### src/rtl/conv_layer_controller.sv
// conv_layer_controller: loads kernel weights/biases into one conv layer's
// RAM from a ready/valid stream, then starts the layer and counts output
// handshakes to report completion. Load and run never overlap because the
// layer RAM address is shared between its write and read sides.
module conv_layer_controller #(
  parameter int N_CONVOLUTIONS  = 1,
  parameter int KERNEL_HEIGHT   = 3,
  parameter int KERNEL_WIDTH    = 2,
  parameter int WORD_SIZE       = 16,
  parameter int OUTPUTS_PER_RUN = 4,
  localparam int KS = KERNEL_HEIGHT * KERNEL_WIDTH,
  localparam int KW = $clog2(KS + 1),
  localparam int CW = $clog2(N_CONVOLUTIONS + 1),
  localparam int AW = CW + KW
) (
  input  logic                 clk_i,
  input  logic                 reset_n_i,
  input  logic                 load_i,
  input  logic                 run_i,
  input  logic                 w_valid_i,
  output logic                 w_yumi_o,
  input  logic [WORD_SIZE-1:0] w_data_i,
  output logic [AW-1:0]        mem_addr_o,
  output logic [WORD_SIZE-1:0] mem_data_o,
  output logic                 wen_o,
  output logic                 start_o,
  input  logic                 layer_valid_i,
  input  logic                 layer_ready_i,
  output logic                 busy_o,
  output logic                 loaded_o,
  output logic                 done_o,
  output logic                 err_o
);

  localparam int OW = $clog2(OUTPUTS_PER_RUN + 1);

  typedef enum logic [2:0] {eIDLE, eLOAD, eSTART, eRUN, eDONE} state_e;

  state_e        r_state, w_state_nxt;
  logic [KW-1:0] r_k;
  logic [CW-1:0] r_c;
  logic [OW-1:0] r_out_cnt;
  logic          r_loaded;

  logic w_accept, w_hs, w_k_last, w_c_last, w_out_last;

  assign w_accept   = (r_state == eLOAD) && w_valid_i;
  assign w_hs       = (r_state == eRUN) && layer_valid_i && layer_ready_i;
  assign w_k_last   = (r_k == KW'(KS));
  assign w_c_last   = (r_c == CW'(N_CONVOLUTIONS - 1));
  assign w_out_last = (r_out_cnt == OW'(OUTPUTS_PER_RUN - 1));

  assign mem_data_o = w_data_i;
  assign loaded_o   = r_loaded;
  assign busy_o     = (r_state != eIDLE);

  // State register
  always_ff @(posedge clk_i or negedge reset_n_i) begin
    if (!reset_n_i) r_state <= eIDLE;
    else            r_state <= w_state_nxt;
  end

  // Next-state and per-state output decode
  always_comb begin
    w_state_nxt = r_state;
    w_yumi_o    = 1'b0;
    wen_o       = 1'b0;
    mem_addr_o  = '0;
    start_o     = 1'b0;
    done_o      = 1'b0;
    err_o       = 1'b0;
    case (r_state)
      eIDLE: begin
        if (load_i)                   w_state_nxt = eLOAD;
        else if (run_i && r_loaded)   w_state_nxt = eSTART;
        else if (run_i)               err_o       = 1'b1;
      end
      eLOAD: begin
        w_yumi_o   = w_valid_i;
        wen_o      = w_valid_i;
        // Upper field is kernel index + 1 so that 0 means "no kernel".
        mem_addr_o = {r_c + CW'(1), r_k};
        if (w_accept && w_k_last && w_c_last) w_state_nxt = eIDLE;
      end
      eSTART: begin
        start_o     = 1'b1;
        w_state_nxt = eRUN;
      end
      eRUN: begin
        if (w_hs && w_out_last) w_state_nxt = eDONE;
      end
      eDONE: begin
        done_o      = 1'b1;
        w_state_nxt = eIDLE;
      end
      default: w_state_nxt = eIDLE;
    endcase
  end

  // Weight/bias address counters and the loaded flag
  always_ff @(posedge clk_i or negedge reset_n_i) begin
    if (!reset_n_i) begin
      r_k      <= '0;
      r_c      <= '0;
      r_loaded <= 1'b0;
    end else if (r_state == eIDLE && load_i) begin
      r_k      <= '0;
      r_c      <= '0;
      r_loaded <= 1'b0;
    end else if (w_accept) begin
      if (w_k_last) begin
        r_k <= '0;
        // On the final bias c reaches N_CONVOLUTIONS, which still fits.
        r_c <= r_c + CW'(1);
        if (w_c_last) r_loaded <= 1'b1;
      end else begin
        r_k <= r_k + KW'(1);
      end
    end
  end

  // Output handshake counter for the current run
  always_ff @(posedge clk_i or negedge reset_n_i) begin
    if (!reset_n_i)            r_out_cnt <= '0;
    else if (r_state == eSTART) r_out_cnt <= '0;
    else if (w_hs)             r_out_cnt <= r_out_cnt + OW'(1);
  end

endmodule

### config.mk
export PLATFORM = asap7
export DESIGN_NAME = conv_layer_controller
export DESIGN_NICKNAME = d
export VERILOG_FILES = /design/src/rtl/conv_layer_controller.sv
export SDC_FILE = /design/constraint.sdc
export NUM_CORES = 1
export LEC_CHECK = 0
export BUFFER_PORTS_ARGS = -buffer_cell BUFx2_ASAP7_75t_R
export CORE_ASPECT_RATIO = 0.9
export CORE_MARGIN = 1.5
export CORE_UTILIZATION = 45
export CORNER = BC
export CTS_BUF_LIST = BUFx4_ASAP7_75t_R
export CTS_CLUSTER_DIAMETER = 40
export CTS_CLUSTER_SIZE = 12
export DETAILED_ROUTE_END_ITERATION = 12
export HOLD_SLACK_MARGIN = 5.0
export PLACE_DENSITY = 0.79
export SKIP_CTS_REPAIR_TIMING = 1
export SLEW_MARGIN = 15
export SYNTH_ARGS = -nofsm -noshare
export SYNTH_HDL_FRONTEND = slang
export SYNTH_SLANG_ARGS = --single-unit
### constraint.sdc
# times in ps, capacitances in fF
create_clock -name clk_i -period 520 [get_ports clk_i]
set_clock_uncertainty 20 [all_clocks]
set_input_delay 104 -clock clk_i [delete_from_list [all_inputs] [get_ports clk_i]]
set_output_delay 104 -clock clk_i [all_outputs]
set_load 10 [all_outputs]
### asap7_excerpts/config.mk
# Some lines of asap7/config.mk
# The design's config.mk overrides what is set with ?=.
export DONT_USE_CELLS          = *x1p*_ASAP7* *xp*_ASAP7*
export DONT_USE_CELLS          += SDF* ICG*
export IO_PLACER_H             ?= M4
export IO_PLACER_V             ?= M5
export MIN_ROUTING_LAYER       ?= M2
export MIN_CLK_ROUTING_LAYER   ?= M4
export MAX_ROUTING_LAYER       ?= M7
### asap7_excerpts/tech.lef
# Some lines of asap7/lef/asap7_tech_1x_201209.lef
LAYER M2
  TYPE ROUTING ;
  DIRECTION HORIZONTAL ;
  WIDTH 0.018 ;
  PITCH 0.045 0.036 ;
END M2
LAYER M3
  TYPE ROUTING ;
  DIRECTION VERTICAL ;
  PITCH 0.036 ;
  WIDTH 0.018 ;
END M3
LAYER M4
  TYPE ROUTING ;
  DIRECTION HORIZONTAL ;
  PITCH 0.048 ;
  WIDTH 0.024 ;
END M4
LAYER M5
  TYPE ROUTING ;
  DIRECTION VERTICAL ;
  PITCH 0.048 ;
  WIDTH 0.024 ;
END M5
LAYER M6
  TYPE ROUTING ;
  DIRECTION HORIZONTAL ;
  PITCH 0.064 ;
  WIDTH 0.032 ;
END M6
LAYER M7
  TYPE ROUTING ;
  DIRECTION VERTICAL ;
  PITCH 0.064 ;
  WIDTH 0.032 ;
  TYPE ROUTING ;
  DIRECTION VERTICAL ;
END M7
# Some lines of asap7/lef/asap7sc7p5t_28_R_1x_220121a.lef
SITE asap7sc7p5t
  CLASS CORE ;
  SIZE 0.054 BY 0.270 ;
END asap7sc7p5t
### asap7_excerpts/setRC.tcl
# Some lines of asap7/setRC.tcl
# Resistance in kohm and capacitance in fF, per um of wire. Final timing uses extracted values instead.
set_layer_rc -layer M2 -resistance 4.62311E-02 -capacitance 1.84542E-01
set_layer_rc -layer M3 -resistance 3.63251E-02 -capacitance 1.53955E-01
set_layer_rc -layer M4 -resistance 2.03083E-02 -capacitance 1.89434E-01
set_layer_rc -layer M5 -resistance 1.93005E-02 -capacitance 1.71593E-01
set_layer_rc -layer M6 -resistance 1.18619E-02 -capacitance 1.76146E-01
set_layer_rc -layer M7 -resistance 1.25311E-02 -capacitance 1.47030E-01
set_wire_rc -signal -resistance 3.23151E-02 -capacitance 1.73323E-01
set_wire_rc -clock -resistance 5.13971E-02 -capacitance 1.44549E-01
### asap7_excerpts/cells.lib
/* Excerpt of the cell library that the flow read, with its values unchanged. It holds, for a
   selection of cell families, the type with the most total area after synthesis (run 1). Some cells
   of the worst setup path after synthesis (run 1) are included. Some of that path's arcs have their
   delay table, in full. The other tables are samples, cut to their first index points. All files
   have the units and conditions of the first. Everything else is left out. */
/* asap7/lib/NLDM/asap7sc7p5t_INVBUF_RVT_FF_nldm_220122.lib.gz */
library (asap7sc7p5t_INVBUF_RVT_FF_nldm_211120) {
  delay_model : table_lookup;
  capacitive_load_unit (1,ff);
  leakage_power_unit : "1pW";
  time_unit : "1ps";
  voltage_unit : "1V";
  nom_temperature : 0;
  nom_voltage : 0.77;
  operating_conditions (PVT_0P77V_0C) {
    process : 1;
    temperature : 0;
    voltage : 0.77;
  }
  lu_table_template (delay_template_7x7_x1) {
    variable_1 : input_net_transition;
    variable_2 : total_output_net_capacitance;
  }
  power_lut_template (power_template_7x7_x1) {
    variable_1 : input_transition_time;
    variable_2 : total_output_net_capacitance;
  }
  cell (BUFx2_ASAP7_75t_R) {
    area : 0.0729;
    leakage_power () {
      value : 86.9786;
    }
    pin (Y) {
      direction : output;
      function : "A";
      internal_power () {
        related_pin : "A";
        rise_power (power_template_7x7_x1) {
          index_1 ("5, 10");
          index_2 ("1.44, 2.88, 5.76");
          values ( \
            "0.225307, 0.235589, 0.246502", \
            "0.218563, 0.227516, 0.237905" \
          );
        }
      }
    }
    pin (A) {
      direction : input;
      capacitance : 0.577042;
      rise_capacitance : 0.577042;
      fall_capacitance : 0.576706;
    }
  }
  cell (INVx5_ASAP7_75t_R) {
    area : 0.10206;
    pin (Y) {
      direction : output;
      function : "!A";
      timing () {
        related_pin : "A";
        timing_sense : negative_unate;
        timing_type : combinational;
        cell_rise (delay_template_7x7_x1) {
          index_1 ("5, 10, 20, 40, 80, 160, 320");
          index_2 ("2.88, 5.76, 11.52, 23.04, 46.08, 92.16, 184.32");
          values ( \
            "4.66341, 6.25112, 9.39835, 15.57, 27.9205, 52.5381, 101.83", \
            "5.95016, 7.91316, 11.0604, 17.2807, 29.599, 54.2044, 103.497", \
            "7.76345, 10.3755, 14.3689, 20.7439, 32.9083, 57.5818, 106.967", \
            "10.2751, 13.7184, 19.1328, 27.262, 40.0194, 64.739, 113.874", \
            "13.8298, 18.3732, 25.7223, 36.6503, 53.0296, 78.6271, 127.775", \
            "19.0546, 25.2255, 34.7286, 49.5907, 71.4266, 104.524, 155.611", \
            "26.9671, 35.004, 47.7473, 67.4815, 96.847, 141.231, 207.627" \
          );
        }
      }
    }
    pin (A) {
      direction : input;
      capacitance : 3.22842;
      rise_capacitance : 3.22842;
      fall_capacitance : 3.22213;
    }
  }
}
/* asap7/lib/NLDM/asap7sc7p5t_SIMPLE_RVT_FF_nldm_211120.lib.gz */
library (asap7sc7p5t_SIMPLE_RVT_FF_nldm_250407) {
  lu_table_template (delay_template_7x7) {
    variable_1 : input_net_transition;
    variable_2 : total_output_net_capacitance;
  }
  cell (NOR2x1_ASAP7_75t_R) {
    area : 0.08748;
    cell_leakage_power : 45.8729;
    leakage_power () {
      value : 45.8729;
    }
    pin (Y) {
      direction : output;
      function : "(!A * !B)";
    }
    pin (A) {
      direction : input;
      capacitance : 1.08944;
      rise_capacitance : 1.05275;
      fall_capacitance : 1.08944;
    }
    pin (B) {
      direction : input;
      capacitance : 1.10419;
      rise_capacitance : 1.10419;
      fall_capacitance : 1.10223;
    }
  }
  cell (OR4x2_ASAP7_75t_R) {
    area : 0.11664;
    pin (Y) {
      direction : output;
      function : "(A) + (B) + (C) + (D)";
      timing () {
        related_pin : "D";
        timing_sense : positive_unate;
        timing_type : combinational;
        cell_fall (delay_template_7x7) {
          index_1 ("5, 10, 20, 40, 80, 160, 320");
          index_2 ("1.44, 2.88, 5.76, 11.52, 23.04, 46.08, 92.16");
          values ( \
            "31.6042, 34.883, 40.1276, 48.715, 63.5289, 91.0191, 144.699", \
            "32.4115, 35.6892, 40.9294, 49.5161, 64.3388, 91.8198, 145.517", \
            "33.878, 37.1541, 42.398, 50.9912, 65.8296, 93.2851, 147.001", \
            "36.5125, 39.7872, 45.0362, 53.6431, 68.4778, 95.9595, 149.639", \
            "40.348, 43.728, 49.1391, 57.9138, 72.9152, 100.441, 154.157", \
            "46.912, 50.4229, 55.989, 64.9699, 80.2001, 108.002, 161.838", \
            "59.0881, 62.8772, 68.7907, 78.2543, 93.878, 121.819, 175.719" \
          );
        }
      }
    }
    pin (A) {
      direction : input;
      capacitance : 0.656953;
      rise_capacitance : 0.656953;
      fall_capacitance : 0.655805;
    }
    pin (B) {
      direction : input;
      capacitance : 0.61397;
      rise_capacitance : 0.602273;
      fall_capacitance : 0.61397;
    }
    pin (C) {
      direction : input;
      capacitance : 0.611683;
      rise_capacitance : 0.599487;
      fall_capacitance : 0.611683;
    }
    pin (D) {
      direction : input;
      capacitance : 0.629715;
      rise_capacitance : 0.616013;
      fall_capacitance : 0.629715;
    }
  }
}
/* asap7/lib/NLDM/asap7sc7p5t_SEQ_RVT_FF_nldm_220123.lib */
library (asap7sc7p5t_SEQ_RVT_FF_nldm_220123) {
  power_lut_template (passive_power_template_7x1) {
    variable_1 : input_transition_time;
  }
  cell (DFFASRHQNx1_ASAP7_75t_R) {
    area : 0.37908;
    leakage_power () {
      value : 190.671;
    }
    pin (QN) {
      direction : output;
      function : "IQN";
    }
    pin (CLK) {
      direction : input;
      capacitance : 0.503152;
      rise_capacitance : 0.503152;
      fall_capacitance : 0.502958;
      internal_power () {
        when : "(!D * !RESETN * !SETN * !QN)";
        rise_power (passive_power_template_7x1) {
          index_1 ("5, 10, 20");
          values ( \
            "0.3345, 0.32966, 0.324972" \
          );
        }
      }
    }
    pin (D) {
      direction : input;
      capacitance : 0.623429;
      rise_capacitance : 0.623429;
      fall_capacitance : 0.620511;
    }
    pin (RESETN) {
      direction : input;
      capacitance : 0.802909;
      rise_capacitance : 0.802909;
      fall_capacitance : 0.800303;
    }
    pin (SETN) {
      direction : input;
      capacitance : 1.16446;
      rise_capacitance : 1.16211;
      fall_capacitance : 1.16446;
    }
    ff (IQN,IQNN) {
      clear : "!SETN";
      clocked_on : "CLK";
      next_state : "!D";
      preset : "!RESETN";
    }
  }
}
[Word-level counts from Yosys, hierarchy flattened]
Cells that the tools add are included.
Cells by class
  add/sub/neg operators: 3
  multipliers: 0
  div/mod/pow operators: 0
  $lt $le $gt $ge: 0
  equality and inequality tests: 10
  shift operators: 0
  mux-type cells: 25
  bitwise operators: 1
  reduce and logical (&&, ||, !) cells: 16
Operators with widths (count)
  3-bit 2-to-1 mux: 9
  1-bit 2-to-1 mux: 14
  3-bit one-hot mux with 4 select lines: 1
  3-bit by 2-bit equality test with 1-bit output (second input constant): 3
  1-bit logical AND: 8
  3-bit by 1-bit adder with 3-bit output (second input constant): 2
  3-bit equality test (second input constant): 2
  2-bit by 1-bit != test with 1-bit output (second input constant): 3
  3-bit AND reduction: 2
  2-bit nonzero test: 3
  4-bit 2-to-1 mux: 1
  3-bit by 1-bit equality test with 1-bit output (second input constant): 1
  3-bit zero test: 1
  3-bit != test (second input constant): 1
  3-bit nonzero test: 1
  2-bit AND reduction: 1
  1-bit adder (second input constant): 1
  1-bit inverter: 1
Word-level totals
  bits in registers: 11
  latch bits: 0
  bits in writable memories: 0
  memory bits (read-only): 0
  input port bits: 23
  output and inout port bits: 27
  logic and storage cells: 60
  memories: 0

[Depth between registers and ports, before layout]
Gate-level depths: netlist (run 1).
  depth after elaboration: 6
  mapped depth: 5
  gate-level depth less buffers: 5

[Least setup slack after synthesis (run 1)]
Ideal clock, no wire load.
  path kind: input to output
  start point: in w_valid_i
  end point: out wen_o
  arrival time: 193.5 ps
  required time: 396.0 ps
  setup slack: 202.5 ps
  stages: 4
  buffers on the path: 1
  cell sequence: INVx1 -> OR4x2 -> INVx5 -> BUFx2
Between the ends
  cells in the longest elaborated chain, start to end: 1
RTL lines
  start, declared: RTL line 20  | input logic w_valid_i,
  1-bit 2-to-1 mux
  end, declared: RTL line 25  | output logic wen_o,
Every way passes these cells.

[Final worst setup path (run 1)]
  start point: in w_valid_i
  end point: out w_yumi_o
Between the ends
  cells in the longest elaborated chain, start to end: 1
RTL lines
  1-bit 2-to-1 mux: RTL line 72  | case (r_state)
  end, declared: RTL line 21  | output logic w_yumi_o,
Every way passes these cells.

[Use of the excerpt's cells after synthesis (run 1)]
Instances and area
  DFFASRHQNx1: count 11, total area 4.170 um2
  BUFx2: count 19, total area 1.385 um2
  NOR2x1: count 7, total area 0.612 um2
  OR4x2: count 1, total area 0.117 um2
  INVx5: count 1, total area 0.102 um2
  types not in the excerpt (21): count 50, total area 4.520 um2
  all cells: count 89, total area 10.906 um2

[Slew, load and delay along the worst setup path after synthesis (run 1)]
Ideal clock, no wire load.
Start of the path
  path kind: input to output
  input arrival: 104.0 ps
Arc by arc
  INVx1: timing arc A to Y, edges rise to fall, input slew 0.0 ps, fanout 1, load capacitance 0.63 fF, arc delay 3.3 ps, output arrival 107.3 ps
  OR4x2: timing arc D to Y, edges fall to fall, input slew 3.7 ps, fanout 4, load capacitance 5.49 fF, arc delay 39.4 ps, output arrival 146.7 ps
  INVx5: timing arc A to Y, edges fall to rise, input slew 22.8 ps, fanout 7, load capacitance 14.88 fF, arc delay 17.0 ps, output arrival 163.7 ps
  BUFx2: timing arc A to Y, edges rise to rise, input slew 23.0 ps, fanout 1, load capacitance 10.00 fF, arc delay 29.8 ps, output arrival 193.5 ps
End of the path
  arrival time: 193.5 ps
  required time: 396.0 ps
  setup slack: 202.5 ps

==> results of run 1 <==
-- through the flow --
step / utilization / cell area [µm²] / hold slack [ps]
finish: 0.566 / 12.5 / 30.9
global route: 0.566 / 12.5 / 32.3
CTS: 0.566 / 12.5 / 31.1
detailed placement: 0.547 / 12.1 / 30.9
global placement: 0.547 / 12.1 / 30.1
floorplan: - / 11.3 / 28.4
-- worst max-delay path, delay by kind of cell --
family                 cells  cell delay (ps)
buffers and inverters      4               55
and+or+nand+nor            1               40
-- worst paths after layout --
| kind | endpoint | slack (ps) |
|---|---|---|
| worst min register to register | r_out_cnt[0]$_DFFE_PN0P_ | 31 |
| min in group asynchronous | r_k[0]$_DFFE_PN0P_ | 48 |
| worst max-delay path | w_yumi_o | 193 |
| max in group asynchronous | r_out_cnt[1]$_DFFE_PN0P_ | 423 |
| worst max register to register | loaded_o$_DFFE_PN0P_ | 325 |
| worst min-delay path | r_out_cnt[0]$_DFFE_PN0P_ | 31 |
-- cell type report --
class                           instances  area (µm²)  share of cell area
Multi-Input combinational cell         46        4.67               0.372
Sequential cell                        11        4.17               0.333
Timing Repair Buffer                   17        1.24              0.0988
Tap cell                               32       0.933              0.0744
Inverter                               12       0.642              0.0512
Tie cell                               11       0.481              0.0384
Clock buffer                            4       0.408              0.0326
-- logic make-up after synthesis --
family / share of synthesized area
flip-flops: 0.382
buffers and inverters: 0.186
AO/OA/AOI/OAI: 0.155
other: 0.00401
AND/OR/NAND/NOR: 0.273
-- layer usage --
metal,part of all wire,wire [µm]
M7,0,0
M5,0.095,20
M4,0.16,34
M3,0.41,86
M6,0,0
M2,0.32,68
-- synthesized netlist by cell type (all sizes together) --
cell type	n
AND3	5
NOR2	7
AO21	3
INV	12
AO32	1
BUF	19
OR2	1
AND4	3
OAI21	2
OR5	1
OA21	4
NAND2	3
AOI21	1
DFFASRHQN	11
OR3	5
OA211	3
TIEHI	1
AOI221	1
OR4	2
AND2	4
-- placed cells by master (no fill, tap or decap), drive strengths merged, types with 4 or more instances in the layout --
master,count
BUF,21
INV,12
DFFASRHQN,11
TIEHI,11
NOR2,7
AND3,5
OR3,5
AND2,4
OA21,4
-- power by group through the flow --
| stage | logic [mW] | clock network (mW) | registers [mW] |
|---|---|---|---|
| 2_1_floorplan | 0.124 | 0 | 0.0564 |
| 3_3_place_gp | 0.121 | 0 | 0.0637 |
| 3_5_place_dp | 0.122 | 0 | 0.0641 |
| 4_1_cts | 0.122 | 0.0292 | 0.0635 |
| 5_1_grt | 0.126 | 0.0307 | 0.0646 |
| 6_report | 0.122 | 0.0288 | 0.0636 |
-- flip-flops by register name, indices dropped and copies added, names as in the netlist --
register,count
r_state,3
r_c,1
r_out_cnt,3
loaded_o,1
r_k,3
==> run metrics, run 1 <==
Vias/cell=roughly 6.0; Gate power share=0.569; RSZ-0062 raised after global routing=false; pre-CTS WS=just under 200 ps; CTS sink count=11; TritonCTS clock tree=done; worst ir drop on vdd=4280 µV; insertion delay to the later sink of the worst-skew pair=between 30 and 40 ps; grt M3 use=0.0662; nets=roughly 130; DRT iter0 DRCs=29; P_sw=103 µW; Final Worst Setup Slack=about 190 ps; Switching Fraction=0.483; antenna-violating nets left=0; MaxCap Viol Count=0; Slew headroom=0.834; die height=7.67 µm; Seq/Total Area, Yosys=0.382; grt M4 use=0.0339; Site Rows=16; Seq pwr share=0.297; total wire length=~210 µm; outcome=complete, no violations; GRT busiest layer=M2; Yosys reg bits=11; Yosys top cell area share=0.382; synth unique cells=26; setup TNS=0 ps; area of the mapped netlist=10.9 µm²; fraction of layout cells with a size suffix above 1=0.416; Leakage Power=between 6 and 7 nW; Int Power=111 µW; Max Freq=a little over 3 GHz; Mapped Cells=89; final setup vio count=0; worst path required time=396 ps; Die Wd=a little over 8 µm; CTS Root Cell=BUFx4; largest net degree at the start of global routing=12; Pre-antenna DRT Iters=3; detailed placement HPWL=~170 µm; clock network power share=0.135; count of input and output buffers=17; Worst-Margin Slew=53.2 ps; Synth area leader=DFFASRHQNx1; total track usage=0.0412; Setup Crit Path Kind=input pin to output pin; number of instances in the placed design=129; global-route wire length before repair=roughly 320 µm; CTS buffer count=3; min cycle time layout=327 ps; synth warn=1; Final Non-Filler Cells=133; routing usage on M2=0.0775; CTS max path bufs=2; Wirelength per Cell=1.58 µm; R2R cell count=5; Worst Setup End Kind=output pin; GPL Wtd Cong=0.535; fillers=125; Slew Limit Fails=0; drt drc=0; vias after detailed routing=approximately 800; Antenna diodes=0; Min-Delay Path Class=flop to flop; most frequent cell on the critical path=BUFx2; final hold violations=0; Initial Util=0.492; slowest cell on the critical path=OR4x2; Hold Crit Start=r_out_cnt[0]$_DFFE_PN0P_; CP cell instances=BUFx2 > INVx1 > OR4x2 > INVx5 > BUFx2; post-route clock period utilization=0.628; crit path from=w_valid_i; power per cell area=roughly 17000 mW/mm²; clock-pin slew on the worst setup and hold paths=12 ps; largest cells by area after synthesis=DFFASRHQNx1 (38%), BUFx2 (13%), NOR2x1 (5.6%), AND3x1 (4.0%), OA21x2 (3.7%); area of the die=between 60 and 70 µm²; CP max FO=7; Hold Path Stages=2; core area=22.2 µm²; P&R area growth vs syn=15.0%; Power Total=214 µW; Mean Syn Cell Area=0.123 µm²; CP Launch Type=input pin; vias in the first global route=662; slowest stage delay, CP=about 40 ps; Top Ports=50; H-tree depth=1; worst r2r src=r_state[1]$_DFFE_PN0P_; grt ovf=0; Arrival @ worst endpoint=~200 ps
Note: power is estimated with default switching activity, not from simulation.
==> run 2: changes to the inputs <==
- clock period: 520 -> 310 ps (I/O delays scaled with it)
==> run metrics, run 2 (synthesis results as in run 1) <==
nets=around 130; outcome=complete, no violations; Arrival @ worst endpoint=186 ps; CTS sink count=11; DRT iter0 DRCs=29; number of instances in the placed design=129; end of the worst register-to-register path=loaded_o$_DFFE_PN0P_; MaxCap Viol Count=0; Leakage Power=6.25 nW; Site Rows=16; commonest non-fill, non-tap cell in the layout=BUFx2; TritonCTS clock tree=done; vias in the first global route=between 700 and 800; GPL Wtd Cong=0.534; CTS Root Cell=BUFx4; min cycle time layout=268 ps; total track usage=0.0434; worst ir drop on vdd=roughly 6300 µV; Final Non-Filler Cells=133; largest net degree at the start of global routing=12; Slew Limit Fails=0; slowest stage delay, CP=59 ps; CP max FO=7; worst path required time=about 230 ps; flop2flop setup slack=between 100 and 150 ps; vias after detailed routing=789; P&R area growth vs syn=15.0%; CP cell instances=INVx3 > OR4x2 > INVx5 > BUFx2; Initial Util=0.492; detailed placement HPWL=~170 µm; Min-Delay Path Class=input pin to async pin; grt ovf=0; drt drc=0; antenna-violating nets left=0; Slew headroom=0.834; Setup Crit Path Kind=flop to output pin; post-route clock period utilization=0.865; largest registers=r_k: 3 flops, r_out_cnt: 3 flops, r_state: 3 flops; fraction of layout cells with a size suffix above 1=0.416; setup TNS=0 ps; Vias/cell=5.93; RSZ-0062 raised after global routing=false; Post-DP Area=12.1 µm²; clock-pin slew on the worst setup and hold paths=roughly 12 ps; final hold violations=0; R2R cell count=5; Final Cell Area=around 13 µm²; CTS buffer count=3; Max Freq=3.73 GHz; H-tree depth=1; Top Ports=50; area of the die=62.8 µm²; CP Launch Type=flop; core area=approximately 22 µm²; commonest non-fill, non-tap cells in the layout=BUFx2 (17), DFFASRHQNx1 (11), TIEHIx1 (11); insertion delay to the later sink of the worst-skew pair=36 ps; Wirelength per Cell=1.59 µm; fillers=between 100 and 150; CTS max path bufs=2; count of input and output buffers=17; total wire length=211 µm; Pre-antenna DRT Iters=2; worst r2r src=r_state[1]$_DFFE_PN0P_; slowest cell on the critical path=DFFASRHQNx1; Antenna diodes=0; Worst-Margin Slew=53.3 ps; global-route wire length before repair=346 µm; power per cell area=28700 mW/mm²; Die Wd=8.19 µm; Worst Setup End Kind=output pin; die height=7.67 µm; final setup vio count=0
[run 2: cell counts in the layout (fill, tap and decap cells not counted)]
No cell type changed its count.
[run 2: worst max path at each step]
stage	start	to	slack, ps
2_1_floorplan	w_valid_i	wen_o	77
3_3_place_gp	w_valid_i	wen_o	70
3_5_place_dp	w_valid_i	w_yumi_o	69
4_1_cts	r_state[1]$_DFFE_PN0P_	w_yumi_o	43
5_1_grt	r_state[1]$_DFFE_PN0P_	w_yumi_o	37
6_report	r_state[1]$_DFFE_PN0P_	w_yumi_o	42
[run 2: area by class of cell]
| type | count | area (µm²) | area share |
|---|---|---|---|
| tie cells | 11 | 0.481 | 0.0384 |
| well taps | 32 | 0.933 | 0.0744 |
| inverters | 12 | 0.642 | 0.0512 |
| flip-flops and latches | 11 | 4.17 | 0.333 |
| multi-input cells | 46 | 4.67 | 0.372 |
| repair buffers | 17 | 1.24 | 0.0988 |
| clock buffers | 4 | 0.408 | 0.0326 |
[run 2: layer usage]
metal  wire [µm]  global-route usage  share of wire  vias up
M4            31              0.0280           0.15       45
M7             0                   0              0        -
M3            89              0.0737           0.42       46
M2            68              0.0838           0.32      406
M1             -                   -              -      292
M6             0                   0              0        0
M5            21              0.0313           0.10        0
[run 2: critical path, delay by kind of cell (launching register included)]
kind	cells	cell delay, ps
buffers and inverters	3	47
DFF	1	59
and+or+nand+nor	1	41
[run 2: metrics by stage]
stage	hold slack (ps)	worst slack, ps	total power, mW	utilization
6_report	4.96	41.7	0.359	0.566
5_1_grt	5.67	36.9	0.372	0.566
4_1_cts	6.74	42.7	0.361	0.566
3_5_place_dp	31.1	68.9	0.312	0.547
3_3_place_gp	30.1	69.8	0.310	0.547
2_1_floorplan	25.1	76.5	0.302	-
[run 2: power breakdown]
part	switching [mW]	internal, mW
Sequential	0.0331	0.0735
Clock	0.0182	0.0306
Combinational	0.122	0.0818
Total	0.173	0.186
==> run 3: changes to the inputs <==
--- a/config.mk
+++ b/config.mk
@@ -18,5 +18,4 @@
 export PLACE_DENSITY = 0.79
 export SKIP_CTS_REPAIR_TIMING = 1
-export SLEW_MARGIN = 15
 export SYNTH_ARGS = -nofsm -noshare
 export SYNTH_HDL_FRONTEND = slang
==> constraint.sdc (replaced) <==
# times in ps, capacitances in fF
create_clock -name clk_i -period 310 [get_ports clk_i]
set_clock_uncertainty 20 [all_clocks]
set_input_delay 31 -clock clk_i [delete_from_list [all_inputs] [get_ports clk_i]]
set_output_delay 31 -clock clk_i [all_outputs]
set_load 10 [all_outputs]
==> run metrics, run 3 (synthesis results as in run 1) <==
nets=129; Site Rows=16; largest registers=r_k: 3 flops, r_out_cnt: 3 flops, r_state: 3 flops; Slew headroom=0.833; Pre-antenna DRT Iters=2; Final Non-Filler Cells=roughly 140; Setup Crit Path Kind=flop to output pin; vias in the first global route=713; core area=22.2 µm²; Hold Crit Start=layer_ready_i; final hold violations=0; CTS sink count=11; M4 WL=between 30 and 40 µm; CP delay by family, top=flip-flops; area of the die=around 63 µm²; TritonCTS clock tree=done; RSZ-0062 raised after global routing=false; Worst-Margin Slew=53.3 ps; crit path from=r_state[1]$_DFFE_PN0P_; M3 WL post-DR=roughly 83 µm; GPL Wtd Cong=0.528; total wire length=210 µm; antenna-violating nets left=0; Wirelength per Cell=between 1.5 and 2 µm; power per cell area=28100 mW/mm²; Switching Fraction=0.482; worst r2r src=r_state[1]$_DFFE_PN0P_; clock-pin slew on the worst setup and hold paths=between 10 and 15 ps; vias after detailed routing=roughly 810; drt drc=0; commonest non-fill, non-tap cell in the layout=BUFx2; commonest non-fill, non-tap cells in the layout=BUFx2 (21), DFFASRHQNx1 (11), TIEHIx1 (11); Antenna diodes=0; Initial Util=0.492; insertion delay to the later sink of the worst-skew pair=36 ps; detailed placement HPWL=approximately 170 µm; outcome=complete, no violations; slowest stage delay, CP=59 ps; Die Wd=8.19 µm; setup TNS=0 ps; worst ir drop on vdd=6180 µV; DRT iter0 DRCs=48; Arrival @ worst endpoint=186 ps; Min-Delay Path Class=input pin to flop; WP buf/inv=3; die height=approximately 7.7 µm; final setup vio count=0; slowest cell on the critical path=DFFASRHQNx1; CTS Root Cell=BUFx4; total track usage=0.0433; Slew Limit Fails=0; post-route clock period utilization=0.764; Int Power=roughly 190 µW; CTS buffer count=3; count of input and output buffers=17; Worst Setup End Kind=output pin; fraction of layout cells with a size suffix above 1=0.438; P&R area growth vs syn=17.6%; number of instances in the placed design=129; Sequential Area=4.17 µm²; clock network power share=0.137; grt ovf=0; CP Launch Type=flop; Seq pwr share=0.295; fillers=140; MaxCap Viol Count=0; largest net degree at the start of global routing=12; Multi-input gate area=approximately 4.7 µm²; P_sw=174 µW; worst path required time=259 ps; Gate power share=0.568; H-tree depth=1; CP cell instances=INVx3 > OR4x2 > INVx5 > BUFx2; Max Freq=4.22 GHz; global-route wire length before repair=about 350 µm; CP max FO=7; Vias/cell=between 5 and 6; Top Ports=50; CTS max path bufs=2; min cycle time layout=237 ps; Leakage Power=6.42 nW; wire length on M2=around 71 µm
-- run 3: changes by cell type in the layout (fill, tap and decap cells not counted), sizes merged --
| cell | change |
|---|---|
| BUF | +4 |
-- run 3: final cells by class --
cell class,count,share of cell area
Multi-Input combinational cell,46,0.364
Inverter,12,0.0500
Tap cell,32,0.0727
Timing Repair Buffer,21,0.119
Sequential cell,11,0.325
Tie cell,11,0.0375
Clock buffer,4,0.0318
-- run 3: path summary, 6_finish.rpt --
| path | endpoint | cells after the start | slack [ps] |
|---|---|---|---|
| worst max-delay path | w_yumi_o | 4 | 73 |
| worst min-delay path | r_out_cnt[0]$_DFFE_PN0P_ | 4 | 4 |
| worst max register to register | r_c$_DFFE_PN0P_ | 5 | 118 |
| worst min register to register | r_out_cnt[0]$_DFFE_PN0P_ | 2 | 32 |
| max in group asynchronous | r_out_cnt[2]$_DFFE_PN0P_ | 4 | 250 |
| min in group asynchronous | r_k[0]$_DFFE_PN0P_ | 4 | 9 |
-- run 3: tightest hold or removal path, cell delays in order --
cell and delay [ps]:
BUFx2 11, NAND2x1 11, OAI21x1 7, AND3x1 12
-- run 3: routing by layer --
metal  GRT usage  up-vias  share of wire
M7             0        -              0
M1             -      300              -
M2        0.0854      422           0.34
M3        0.0702       45           0.40
M4        0.0286       45           0.15
M6             0        0              0
M5        0.0326        0           0.11
-- run 3: power groups by stage --
stage                     Combinational (mW)  Sequential, mW  Clock, mW
final                                  0.205           0.106     0.0494
after global routing                   0.212           0.109     0.0512
after CTS                              0.205           0.106     0.0496
after detailed placement               0.204           0.107          0
after global placement                 0.203           0.106          0
after floorplan                        0.207          0.0945          0
-- run 3: stage by stage --
step                      worst slack [ps]  power [mW]  hold WS (ps)  instance area (µm²)  utilization
after floorplan                        110       0.302         -5.90                 11.3            -
after global placement                 115       0.310          15.8                 12.1        0.547
after detailed placement               114       0.311          15.7                 12.1        0.547
after CTS                             74.4       0.361         -24.2                 12.5        0.566
after global routing                  68.7       0.372          5.44                 12.8        0.579
final                                 73.2       0.361          3.64                 12.8        0.579
